<file path="config.mk">
export PLATFORM = asap7
export DESIGN_NAME = apb_rr_arbiter
export DESIGN_NICKNAME = d
export VERILOG_FILES = /design/src/rtl/apb_rr_arbiter.sv
export SDC_FILE = /design/constraint.sdc
export NUM_CORES = 1
export LEC_CHECK = 0
export BUFFER_PORTS_ARGS = -buffer_cell BUFx2_ASAP7_75t_R
export CAP_MARGIN = 20
export CELL_PAD_IN_SITES_DETAIL_PLACEMENT = 1
export CELL_PAD_IN_SITES_GLOBAL_PLACEMENT = 2
export CORE_ASPECT_RATIO = 1.2
export CORE_UTILIZATION = 34
export CORNER = TC
export CTS_CLUSTER_SIZE = 16
export DETAILED_ROUTE_END_ITERATION = 8
export MAX_ROUTING_LAYER = M5
export PLACE_DENSITY = 0.95
export SLEW_MARGIN = 5
export SYNTH_ARGS = -nofsm -noshare
export SYNTH_HDL_FRONTEND = slang
export SYNTH_SLANG_ARGS = --single-unit
</file>
<file path="constraint.sdc">
# times in ps, capacitances in fF
create_clock -name i_clk -period 805 [get_ports i_clk]
set_input_delay 161 -clock i_clk [delete_from_list [all_inputs] [get_ports i_clk]]
set_output_delay 161 -clock i_clk [all_outputs]
set_load 2 [all_outputs]
</file>
<file path="src/rtl/apb_rr_arbiter.sv">
// Round-robin arbiter sharing one APB master command port between NUM_REQ requesters.
// Runs one transaction at a time: IDLE -> ISSUE -> WAIT -> RESP -> IDLE.
//
// Ports:
//   i_clk, i_reset            clock, synchronous active-high reset
//   i_req/i_addr/i_write/i_wdata
//                             per-requester request level and payload (32-bit slices)
//   o_grant                   one-hot owner of the current transaction, 0 when idle
//   o_ack                     one-hot single-cycle completion pulse
//   o_rdata                   captured read data, valid while o_ack != 0
//   o_timeout                 sticky flag: a WAIT lasted MAX_LATENCY cycles
//   m_start/m_addr/m_write/m_wdata
//                             command to the APB master
//   m_done/m_rdata            completion pulse and read data from the APB master
module apb_rr_arbiter #(
  parameter int unsigned NUM_REQ     = 4,
  parameter int unsigned MAX_LATENCY = 16
) (
  input  logic                    i_clk,
  input  logic                    i_reset,
  input  logic [NUM_REQ-1:0]      i_req,
  input  logic [32*NUM_REQ-1:0]   i_addr,
  input  logic [NUM_REQ-1:0]      i_write,
  input  logic [32*NUM_REQ-1:0]   i_wdata,
  output logic [NUM_REQ-1:0]      o_grant,
  output logic [NUM_REQ-1:0]      o_ack,
  output logic [31:0]             o_rdata,
  output logic                    o_timeout,
  output logic                    m_start,
  output logic [31:0]             m_addr,
  output logic                    m_write,
  output logic [31:0]             m_wdata,
  input  logic                    m_done,
  input  logic [31:0]             m_rdata
);

  localparam int unsigned PtrW = (NUM_REQ > 1) ? $clog2(NUM_REQ) : 1;
  localparam int unsigned CntW = $clog2(MAX_LATENCY + 1);

  typedef enum logic [1:0] {StIdle, StIssue, StWait, StResp} state_e;

  state_e              state_q, state_d;
  logic [PtrW-1:0]     ptr_q, ptr_d;
  logic [NUM_REQ-1:0]  grant_q, grant_d;
  logic [NUM_REQ-1:0]  ack_q, ack_d;
  logic [31:0]         rdata_q, rdata_d;
  logic                timeout_q, timeout_d;
  logic                start_q, start_d;
  logic [31:0]         addr_q, addr_d;
  logic                write_q, write_d;
  logic [31:0]         wdata_q, wdata_d;
  logic [CntW-1:0]     cnt_q, cnt_d;

  // Round-robin search: first set request at or above the pointer, wrapping.
  logic                found;
  logic [PtrW-1:0]     win_idx;
  logic [PtrW:0]       cand;

  always_comb begin
    found   = 1'b0;
    win_idx = '0;
    cand    = '0;
    for (int unsigned i = 0; i < NUM_REQ; i++) begin
      cand = {1'b0, ptr_q} + (PtrW+1)'(i);
      if (cand >= (PtrW+1)'(NUM_REQ)) begin
        cand = cand - (PtrW+1)'(NUM_REQ);
      end
      if (!found && i_req[cand[PtrW-1:0]]) begin
        found   = 1'b1;
        win_idx = cand[PtrW-1:0];
      end
    end
  end

  always_comb begin
    state_d   = state_q;
    ptr_d     = ptr_q;
    grant_d   = grant_q;
    ack_d     = '0;
    rdata_d   = rdata_q;
    timeout_d = timeout_q;
    start_d   = 1'b0;
    addr_d    = addr_q;
    write_d   = write_q;
    wdata_d   = wdata_q;
    cnt_d     = cnt_q;

    unique case (state_q)
      StIdle: begin
        if (found) begin
          grant_d          = '0;
          grant_d[win_idx] = 1'b1;
          addr_d           = i_addr[32*int'(win_idx) +: 32];
          write_d          = i_write[win_idx];
          wdata_d          = i_wdata[32*int'(win_idx) +: 32];
          ptr_d            = (win_idx == PtrW'(NUM_REQ - 1)) ? '0 : win_idx + 1'b1;
          // Start is registered here so it is high during the ISSUE cycle.
          start_d          = 1'b1;
          state_d          = StIssue;
        end
      end
      StIssue: begin
        // m_done is ignored here, even if it coincides with m_start.
        cnt_d   = '0;
        state_d = StWait;
      end
      StWait: begin
        if (m_done) begin
          rdata_d = m_rdata;
          ack_d   = grant_q;
          state_d = StResp;
        end else begin
          if (cnt_q != CntW'(MAX_LATENCY)) begin
            cnt_d = cnt_q + 1'b1;
          end
          if (cnt_d == CntW'(MAX_LATENCY)) begin
            timeout_d = 1'b1;
          end
        end
      end
      StResp: begin
        grant_d = '0;
        state_d = StIdle;
      end
      default: begin
        state_d = StIdle;
      end
    endcase
  end

  always_ff @(posedge i_clk) begin
    if (i_reset) begin
      state_q   <= StIdle;
      ptr_q     <= '0;
      grant_q   <= '0;
      ack_q     <= '0;
      rdata_q   <= '0;
      timeout_q <= 1'b0;
      start_q   <= 1'b0;
      addr_q    <= '0;
      write_q   <= 1'b0;
      wdata_q   <= '0;
      cnt_q     <= '0;
    end else begin
      state_q   <= state_d;
      ptr_q     <= ptr_d;
      grant_q   <= grant_d;
      ack_q     <= ack_d;
      rdata_q   <= rdata_d;
      timeout_q <= timeout_d;
      start_q   <= start_d;
      addr_q    <= addr_d;
      write_q   <= write_d;
      wdata_q   <= wdata_d;
      cnt_q     <= cnt_d;
    end
  end

  assign o_grant   = grant_q;
  assign o_ack     = ack_q;
  assign o_rdata   = rdata_q;
  assign o_timeout = timeout_q;
  assign m_start   = start_q;
  assign m_addr    = addr_q;
  assign m_write   = write_q;
  assign m_wdata   = wdata_q;

endmodule

</file>
### Word level (Yosys, flattened, before mapping)

Index checks and enable logic that the tools add are counted.

| word-level totals | value |
|---|---|
| flip-flop bits (word level) | 116 |
| input bits | 299 |
| output and inout bits | 107 |
| logic and storage cells | 98 |

| operators by class | value |
|---|---|
| add/sub/neg operators | 9 |
| $lt $le $gt $ge | 10 |
| eq/ne operators | 9 |
| shift-type cells | 2 |
| multiplexer cells | 36 |
| bitwise logic cells | 3 |
| reductions and logical operators | 18 |

Operators by type and width:

| cell | number |
|---|---|
| $shiftx 128x8->32 | 2 |
| $mux 2 | 11 |
| $mux 5 | 4 |
| $lt 2x3->1 const B | 5 |
| $mux 1 | 11 |
| $bmux 1 s2 | 5 |
| $pmux 5 s2 | 1 |
| $reduce_and 2->1 | 5 |
| $ge 3x3->1 const B | 3 |
| $pmux 2 s4 | 1 |
| $pmux 4 s2 | 1 |
| $sub 2x1->2 const B | 4 |
| $add 2x2->3 const B | 2 |
| $eq 2x2->1 const B | 3 |
| $ne 2x2->1 const B | 3 |
| $add 5x1->5 const B | 1 |
| $eq 5x5->1 const B | 1 |
| $ne 5x5->1 const B | 1 |
| $logic_and 1x1->1 | 4 |
| $mux 4 | 1 |
| $reduce_bool 2->1 | 2 |
| $add 2x1->3 const B | 1 |
| $ge 2x3->1 const B | 1 |
| $logic_not 1->1 | 3 |
| 9 further kinds | 11 |

### Logic depth before layout (Yosys ltp)

Gate-level depths: netlist of the first run.

| logic depth | value |
|---|---|
| word-level depth | 20 |
| gate-level depth with buffers | 8 |
| gate-level depth less buffers | 5 |

### Least setup slack after synthesis of the first run

No wires, ideal clock.

| timing | value |
|---|---|
| path type | input to register |
| start point | in i_req[3] |
| end point | reg addr_q[11], in the netlist m_addr[11] |
| library setup time | 6.4 ps |
| arrival | 388.5 ps |
| required time | 798.6 ps |
| path slack | 410.1 ps |
| stages on the path | 8 |
| buffers on the path | 3 |
| cells stage by stage | BUFx6f OR4x1 AND4x2 OA211x2 BUFx6f BUFx6f OA31x2 AO221x1 |

| between the ends | value |
|---|---|
| cells in the longest elaborated chain, start to end | 13 |
| elaborated cells between the ends (all ways) | 24 |
| classes of those cells | shift (1); mux (16); reduce/logical (7) |

Ends and longest elaborated chain:

| item | RTL line | text |
|---|---|---|
| start: declaration | 21 | `input logic [NUM_REQ-1:0] i_req,` |
| $bmux 1 s2 | 68 | `if (!found && i_req[cand[PtrW-1:0]]) begin` |
| $mux 1 (not written as such) | 68 |  |
| $mux 1 | 68 |  |
| $logic_not 1->1 | 68 |  |
| $logic_and 1x1->1 | 68 |  |
| $mux 1 | 68 |  |
| $logic_not 1->1 | 68 |  |
| $logic_and 1x1->1 | 68 |  |
| $mux 1 | 68 |  |
| $logic_not 1->1 | 68 |  |
| $logic_and 1x1->1 | 68 |  |
| $mux 2 or $mux 1 (tied branches) | 68 |  |
| $shiftx 128x8->32 or $reduce_and 2->1 (tied branches) | -- |  |
| end signal: assignment | 152 | `addr_q <= addr_d;` |
| end: declaration | 49 | `logic [31:0] addr_q, addr_d;` |

Parallel ways exist; a longest one is shown, timed or not. The select of a mux whose other input is x is not followed.
A chain may end at the register's enable or synchronous reset.

### Final worst setup path of the first run

| timing | value |
|---|---|
| start point | in i_req[3] |
| end point | reg wdata_q[31], in the netlist m_wdata[31] |

| between the ends | value |
|---|---|
| cells in the longest elaborated chain, start to end | 13 |
| elaborated cells between the ends (all ways) | 24 |
| classes of those cells | shift (1); mux (16); reduce/logical (7) |

Ends and longest elaborated chain:

| item | RTL line | text |
|---|---|---|
| $bmux 1 s2 | 68 |  |
| $mux 1 (not written as such) | 68 |  |
| $mux 1 | 68 |  |
| $logic_not 1->1 | 68 |  |
| $logic_and 1x1->1 | 68 |  |
| $mux 1 | 68 |  |
| $logic_not 1->1 | 68 |  |
| $logic_and 1x1->1 | 68 |  |
| $mux 1 | 68 |  |
| $logic_not 1->1 | 68 |  |
| $logic_and 1x1->1 | 68 |  |
| $mux 2 or $mux 1 (tied branches) | 68 |  |
| $shiftx 128x8->32 or $reduce_and 2->1 (tied branches) | -- |  |
| end signal: assignment | 154 | `wdata_q <= wdata_d;` |
| end: declaration | 51 | `logic [31:0] wdata_q, wdata_d;` |

Parallel ways exist; a longest one is shown, timed or not. The select of a mux whose other input is x is not followed.

==> results of run 1 <==
## synthesized netlist by cell type (9+ instances only)
| cell type | count |
|---|---|
| OA21x2 | 9 |
| AO22x1 | 65 |
| OA31x2 | 130 |
| AO21x1 | 74 |
| NAND2x1 | 33 |
| NOR2x1 | 11 |
| DFFHQNx1 | 116 |
| AO221x1 | 66 |
| INVx1 | 121 |
| BUFx2 | 135 |
| AND3x1 | 68 |
| AND2x2 | 70 |
| OA211x2 | 166 |
## per-stage QoR
step | area, um^2 | worst slack [ps] | utilization [%] | hold slack, ps
2_1_floorplan | 143 | 410 | - | 58.0
3_3_place_gp | 168 | 220 | 40.6 | 60.2
3_5_place_dp | 168 | 216 | 40.6 | 60.8
4_1_cts | 176 | 297 | 42.4 | 61.2
5_1_grt | 176 | 275 | 42.4 | 63.1
6_report | 176 | 292 | 42.4 | 60.5
## cell families (layout without fill, tap and decap cells)
family	after synthesis	count (layout)	share of synthesized area, %
compound gates	522	522	52.4
buf+inv	264	574	11.4
simple gates	200	200	12.4
flops	116	116	23.7
xor+xnor	2	2	0.224
## power by group
group	leakage [nW]	internal [mW]	total, mW	switching [mW]
registers	26.1	0.219	0.235	0.0155
logic	109	0.144	0.304	0.160
clock network	11.8	0.184	0.282	0.0978
## registers in the layout, indices dropped and copies added (netlist names)
| register | cells |
|---|---|
| m_wdata | 32 |
| m_start | 1 |
| o_rdata | 32 |
| o_ack | 4 |
| ptr_q | 2 |
| m_addr | 32 |
| m_write | 1 |
| cnt_q | 5 |
| o_timeout | 1 |
| state_q | 2 |
| o_grant | 4 |
## worst max-delay path, cell delays in order
cell and delay (ps):
BUFx3 50, INVx2 91, AO21x1 35, AO221x2 119, AO22x1 57, AO221x1 26
## cell type report
type / instances / share of cell area [%]
multi-input combinational: 724 / 53.0
sequential: 116 / 19.3
timing repair buffer: 421 / 17.6
clock buffer: 22 / 3.79
inverter: 121 / 3.05
tap: 164 / 2.72
clock inverter: 10 / 0.573
## placed cells by master (no fill, tap or decap), types with 4 or more instances in the layout
| cell | n |
|---|---|
| OAI21x1 | 5 |
| BUFx2 | 405 |
| NAND2x1 | 33 |
| OA211x2 | 166 |
| INVx1 | 117 |
| INVx2 | 4 |
| OA21x2 | 9 |
| AO22x1 | 65 |
| AO21x1 | 73 |
| OR3x1 | 7 |
| AOI21x1 | 4 |
| BUFx3 | 17 |
| BUFx16f | 16 |
| INVx6 | 5 |
| AND3x1 | 68 |
| DFFHQNx1 | 114 |
| AND2x2 | 70 |
| OA31x2 | 130 |
| AO221x1 | 65 |
| NOR2x1 | 11 |
## worst min-delay path by stage
stage	slack, ps	depth (start not counted)	end	startpoint
floorplan	58	1	o_ack[0]	o_grant[0]
global placement	60	1	o_ack[0]	o_grant[0]
detailed placement	61	1	o_ack[1]	o_grant[1]
CTS	61	1	o_ack[1]	o_grant[1]
global route	63	1	o_ack[0]	o_grant[0]
finish	61	1	o_ack[1]	o_grant[1]
## routing by layer
| layer | wire length (um) | GRT usage [%] | part of all wire, % | up-vias |
|---|---|---|---|---|
| M7 | 0 | - | 0 | - |
| M6 | 0 | - | 0 | 0 |
| M5 | 365 | 5.32 | 7.7 | 0 |
| M4 | 489 | 4.15 | 10 | 259 |
| M3 | 2170 | 21.8 | 46 | 844 |
| M2 | 1720 | 22.6 | 36 | 6884 |
| M1 | - | - | - | 4760 |
==> results.toml, run 1 <==
[floorplan]
rows = 82
die_x_um = 20.7
core-area_um2 = 414
start_util_pct = 34.6
io_pins = 406
die-height_um = 24.5
dieArea_um2 = 507

[global_routing]
grt_max_degree = 70
grt_pass1_vias = 12200
grt_usage_pct = 14.3
grt_overflow = 0
grt_pass1_wl_um = 7010

[clock_network]
cts_max_level = 4
cts.sinks = 116
clock_latency_ps = 78
numCtsBuffers = 17
path_clk_slew_ps = 12
cts_hold_buffers = 0
tritoncts = "built"
postCtsSetupRepairBufs = 0
ctsResizeCount = 0
cts_root_buf = "BUFx8"
clk_path_buf_depth = 2

[yosys]
synth_top_area_share_pct = 23.7
ys_types = 28
syn_avg_cell_area_um2 = 0.130
synth-seq-cells = 116
ys_top_cells_by_area = "DFFHQNx1 24%, OA31x2 20%, OA211x2 14%, BUFx2 6.9%, AO221x1 6.7%"
async_reset_ff_share_pct = 0
synth_top_cell_by_area = "DFFHQNx1"
yosys_most_used_dff = "DFFHQNx1"
syn_inst = 1104
synth-seq-area-share_pct = 23.7
yosys_warnings = 1
syn-cell-area_um2 = 143
synth_fp_nets = 1403

[timing]
finalClockSkew_ps = 5.79
max_freq_mhz = 1950
drv_slew = 0
worstMarginPinSlew_ps = 274
slew_headroom_pct = 14.2
finalHoldViolCount = 0
period_needed_ps = 513
finalSetupViolCount = 0
setup-tns-final_ps = 0
rsz0062_at_grt = "no"
min_period_over_period_pct = 63.7

[pwr]
power_density_nw_per_um2 = 4670
ir_drop_v = 0.00183
finalPower_mw = 0.820
p_leak_nw = 147

[place]
io_buffers = 405
dp_hpwl_um = 3330
dp_cells = 1546
gp_congestion = 0.611

[detailed_routing]
drc_errors = 0
vias = 12700
finalWirelength_um = 4740
drt_iter0_markers = 265
routed_via_density = 8.08
dr.pass1.iters = 4
routedWlPerCell_um = 3.01
drt.antenna.violating_nets = 0

[critical_path]
worst-path-max-fanout = 69
crit_start = "i_req[3]"
reg2regPathDepth = 6
r2r_start = "ptr_q[1]"
critPathCaptureType = "register"
crit_end = "m_wdata[31]"
rr_endpoint = "m_wdata[9]"
reg2reg_slack_ps = 340
critPathLaunchType = "input pin"
crit_required_ps = 864
cp.arrival_ps = 572
crit_type = "in -> reg"

[finish]
fin_cells = 1578
drive_above_1_share_pct = 59.5
multi_input_area_um2 = 93.0
n_fill_cell = 2605
final_nets = 1700
num_antenna_cells = 0
seqCellArea_um2 = 33.9
syn2layout_area_growth_pct = 22.8

[outcome]
status = "finished, final reports clean"

[worst_hold_path]
hold_class = "reg -> reg"

[flow_run]
max_cap_viol_count = 0
(Power assumes the default switching activity.)
==> run 2, diff against run 1 <==
--- a/config.mk
+++ b/config.mk
@@ -10,12 +10,12 @@
 export CELL_PAD_IN_SITES_DETAIL_PLACEMENT = 1
 export CELL_PAD_IN_SITES_GLOBAL_PLACEMENT = 2
 export CORE_ASPECT_RATIO = 1.2
-export CORE_UTILIZATION = 34
+export CORE_UTILIZATION = 32
 export CORNER = TC
 export CTS_CLUSTER_SIZE = 16
 export DETAILED_ROUTE_END_ITERATION = 8
 export MAX_ROUTING_LAYER = M5
-export PLACE_DENSITY = 0.95
+export PLACE_DENSITY = 0.91
 export SLEW_MARGIN = 5
 export SYNTH_ARGS = -nofsm -noshare
 export SYNTH_HDL_FRONTEND = slang
==> constraint.sdc (replaced) <==
# times in ps, capacitances in fF
create_clock -name i_clk -period 530 [get_ports i_clk]
set_input_delay 106 -clock i_clk [delete_from_list [all_inputs] [get_ports i_clk]]
set_output_delay 106 -clock i_clk [all_outputs]
set_load 2 [all_outputs]
==> run 2 against run 1 <==
Sequential share of layout area shrank 0.22 points; non-clock buffer count grew 8; clock power grew 60%; power grew 56%; clock skew grew 0.49 ps; die area grew 5.7%; critical path type is now reg -> reg.
==> results.toml, run 2 (same netlist as run 1, synthesis figures left out) <==
[clock_network]
ctsResizeCount = 0
clock_latency_ps = 79
cts_max_level = 4
cts_root_buf = "BUFx8"
tritoncts = "built"
cts.sinks = 116
path_clk_slew_ps = 13
numCtsBuffers = 17
cts_hold_buffers = 0
postCtsSetupRepairBufs = 0
clk_path_buf_depth = 2

[finish]
num_antenna_cells = 0
drive_above_1_share_pct = 59.7
n_fill_cell = 2752
syn2layout_area_growth_pct = 24.2
final_nets = 1708
layout_commonest_cell = "BUFx2"
layout_common_cells = "404 x BUFx2, 166 x OA211x2, 130 x OA31x2"
final_util_pct = 40.3

[pwr]
p_leak_nw = 150
switching_share_pct = 33.0
ir_drop_v = 0.00246
power_density_nw_per_um2 = 7190
p_int_mw = 0.856
p_comb_share_pct = 36.8
pwr-share-seq_pct = 27.8
power.share.clock_pct = 35.4
power.switching_mw = 0.421

[detailed_routing]
finalWirelength_um = 4780
routedWlPerCell_um = 3.01
m2Wirelength_um = 1730
routed_via_density = 8.00
drc_errors = 0
drt_iter0_markers = 315
wl_m3_um = 2280
routed-wl-m4_um = 498
vias = 12700
dr.pass1.iters = 4
drt.antenna.violating_nets = 0

[floorplan]
rows = 85
dieArea_um2 = 536
start_util_pct = 32.4
die_x_um = 21.3
io_pins = 406
core-area_um2 = 441
die-height_um = 25.2

[global_routing]
grt_pass1_vias = 12300
grt_overflow = 0
grt_usage_pct = 13.6
grt_pass1_wl_um = 7070
grt_max_degree = 68

[timing]
slew_headroom_pct = 29.6
min_period_over_period_pct = 79.8
finalHoldViolCount = 0
finalSetupViolCount = 0
max_freq_mhz = 2360
drv_slew = 0
setup-tns-final_ps = 0
finalClockSkew_ps = 6.28
period_needed_ps = 423
hold_slack_ps = 53.9
worstMarginPinSlew_ps = 225
rsz0062_at_grt = "no"

[flow_run]
max_cap_viol_count = 0

[place]
io_buffers = 405
dp_hpwl_um = 3450
gp_congestion = 0.625

[outcome]
status = "finished, final reports clean"

[critical_path]
crit_required_ps = 599
crit_type = "reg -> reg"
worst-path-max-fanout = 65
critPathLaunchType = "register"
cp.arrival_ps = 492
critPathCaptureType = "register"
reg2reg_slack_ps = 107

[worst_hold_path]
hold_class = "in -> reg"
-- run 2: changes by cell type in the layout (fill, tap and decap cells not counted), moves of 2 or more --
| cell | previous run | this run |
|---|---|---|
| BUFx3 | 17 | 19 |
| CKINVDCx5p33 | 0 | 2 |
| BUFx6f | 0 | 6 |
| INVx6 | 5 | 2 |
-- run 2: final timing paths --
kind,start,cells after the start,to
max,ptr_q[1],6,m_wdata[20]
min,i_reset,2,cnt_q[2]
max reg2reg,ptr_q[1],6,m_wdata[20]
min reg2reg,o_grant[2],1,o_ack[2]
-- run 2: critical path, stage by stage, from the launching register on --
cell and delay [ps]:
DFFHQNx3 113, AND2x2 37, OAI21x1 12, BUFx3 43
OA211x2 93, OA31x2 26, AO221x1 31
-- run 2: area by class of cell --
type                    count  area, um^2  share of cell area [%]
multi-input cells         724        93.0                    52.3
flip-flops and latches    116        33.9                    19.1
repair buffers            429        32.0                    18.0
clock buffers              23        7.23                    4.07
inverters                 121        5.37                    3.02
well taps                 170        4.96                    2.79
clock inverters             8        1.25                   0.706
-- run 2: layer usage --
layer  vias up  GRT usage (%)  share of wire (%)
M7           -              -                  0
M6           0              -                  0
M2        6833           22.0                 36
M5           0           4.09                5.7
M4         238           3.75                 10
M1        4775              -                  -
M3         886           21.3                 48
-- run 2: metrics by stage --
stage / std cells / power, mW / setup slack (ps) / cell area [um^2]
2_1_floorplan: 1104 / 0.718 / 190 / 143
3_3_place_gp: 1560 / 0.830 / 107 / 169
3_5_place_dp: 1560 / 0.835 / 94.1 / 169
4_1_cts: 1591 / 1.28 / 120 / 178
5_1_grt: 1591 / 1.32 / 97.7 / 178
6_report: 1591 / 1.28 / 107 / 178
-- run 2: power by group through the flow --
stage          sequential, mW  clock [mW]  combinational [mW]
2_1_floorplan           0.353           0               0.365
3_3_place_gp            0.362           0               0.467
3_5_place_dp            0.363           0               0.472
4_1_cts                 0.356       0.456               0.473
5_1_grt                 0.357       0.466               0.492
6_report                0.355       0.452               0.470
==> run 3, diff against run 2 <==
==> constraint.sdc (replaced) <==
# times in ps, capacitances in fF
create_clock -name i_clk -period 425 [get_ports i_clk]
set_input_delay 85 -clock i_clk [delete_from_list [all_inputs] [get_ports i_clk]]
set_output_delay 85 -clock i_clk [all_outputs]
set_load 2 [all_outputs]
==> run 3 against run 2 <==
Via count is 0.71% higher; count of clock-buffer cells in the layout down 3; largest power group unchanged; largest cell class unchanged; highest routed layer unchanged; worst hold slack worse by 21 ps; global-route usage up 0.087 points; flip-flop and latch count unchanged; wire length up 0.38%; critical path type unchanged.
==> results.toml, run 3 (same netlist as run 1, synthesis figures left out) <==
[pwr]
p_int_mw = 1.03
power_density_nw_per_um2 = 8770
p_comb_share_pct = 38.1
p_leak_nw = 151
ir_drop_v = 0.00370
pwr-share-seq_pct = 28.2
power.switching_mw = 0.535
switching_share_pct = 34.2
power.share.clock_pct = 33.8
finalPower_mw = 1.57

[floorplan]
core-area_um2 = 441
start_util_pct = 32.4
dieArea_um2 = 536
io_pins = 406
die_x_um = 21.3
die-height_um = 25.2
rows = 85

[detailed_routing]
top_layer_used = "M5"
dr.pass1.iters = 4
drt.antenna.violating_nets = 0
wl_m3_um = 2280
drt_iter0_markers = 258
drc_errors = 0
routed_via_density = 8.01
routed-wl-m4_um = 514
m2Wirelength_um = 1740
finalWirelength_um = 4800
vias = 12800
routedWlPerCell_um = 3.00

[critical_path]
crit_type = "reg -> reg"
crit_required_ps = 496
worst-path-max-fanout = 65
cp.arrival_ps = 450
r2r_start = "ptr_q[1]"
critPathLaunchType = "register"
rr_endpoint = "m_wdata[24]"
crit_start = "ptr_q[1]"
reg2regPathDepth = 6
reg2reg_slack_ps = 46
critPathCaptureType = "register"

[place]
io_buffers = 405
gp_congestion = 0.622
dp_cells = 1569
place_ws_ps = 46.8
dp_hpwl_um = 3500

[global_routing]
grt_usage_pct = 13.7
grt_overflow = 0
grt_pass1_vias = 12100
grt_pass1_wl_um = 7070
grt_max_degree = 66

[worst_hold_path]
hold_depth = 2
min_to = "cnt_q[4]"
hold_class = "in -> reg"
hp-start = "i_reset"

[finish]
final_nets = 1717
fin_cells = 1601
final_util_pct = 40.5
num_antenna_cells = 0
syn2layout_area_growth_pct = 25.0
layout_common_cells = "404 x BUFx2, 166 x OA211x2, 130 x OA31x2"
layout_commonest_cell = "BUFx2"
drive_above_1_share_pct = 60.0

[timing]
finalHoldViolCount = 0
worstMarginPinSlew_ps = 252
rsz0062_at_grt = "no"
slew_headroom_pct = 21.3
finalSetupViolCount = 0
period_needed_ps = 379
max_freq_mhz = 2640
min_period_over_period_pct = 89.3
drv_slew = 0
setup-tns-final_ps = 0
finalClockSkew_ps = 6.18
layout_setup_ws_ps = 45.7

[clock_network]
ctsResizeCount = 0
postCtsSetupRepairBufs = 0
cts_root_buf = "BUFx8"
cts.sinks = 116
numCtsBuffers = 17
path_clk_slew_ps = 13
cts_max_level = 4
clock_latency_ps = 80
cts_hold_buffers = 0
tritoncts = "built"
clk_path_buf_depth = 2

[outcome]
status = "finished, final reports clean"

[flow_run]
max_cap_viol_count = 0
-- run 3: cell types whose count changed in the layout (fill, tap and decap cells not counted), sizes merged --
cell / change
CKINVDC: +1
INV: +3
BUF: +6
-- run 3: metal layers --
layer	global-route usage, %	vias to the layer above
M1	-	4794
M4	4.24	247
M2	22.0	6954
M7	-	-
M6	-	0
M3	21.2	828
M5	4.08	0
-- run 3: stage by stage --
step / cell area (um^2) / hold WS (ps)
after floorplan: 143 / 58.0
after global placement: 170 / 60.5
after detailed placement: 170 / 61.5
after CTS: 179 / 30.8
after global routing: 179 / 30.1
final: 179 / 33.1
-- run 3: worst max-delay path: stages (launching register included) --
cell	delay, ps
DFFHQNx3	94
AND2x2	37
AO21x2	29
BUFx6f	25
AND3x1	53
OA31x2	25
AO221x1	31
-- run 3: final cells by class --
type | count | area [um^2]
Clock buffer | 20 | 6.30
Clock inverter | 12 | 1.94
Fill cell | 2688 | 262
Inverter | 121 | 5.37
Multi-Input combinational cell | 724 | 93.0
Sequential cell | 116 | 33.9
Tap cell | 170 | 4.96
Timing Repair Buffer | 438 | 33.3
-- run 3: power groups by stage --
stage	combinational (mW)	clock (mW)	sequential [mW]
final	0.597	0.529	0.441
after CTS	0.599	0.536	0.441
after detailed placement	0.597	0	0.451
after global placement	0.591	0	0.450
after global routing	0.624	0.547	0.444
after floorplan	0.455	0	0.440
-- run 3: how the worst max path moves through the flow --
stage,endpoint,slack [ps],cells past startpoint
2_1_floorplan,m_addr[11],106,8
3_3_place_gp,m_addr[28],48,7
3_5_place_dp,m_wdata[6],47,7
4_1_cts,m_wdata[28],74,6
5_1_grt,m_addr[30],56,6
6_report,m_wdata[24],46,6
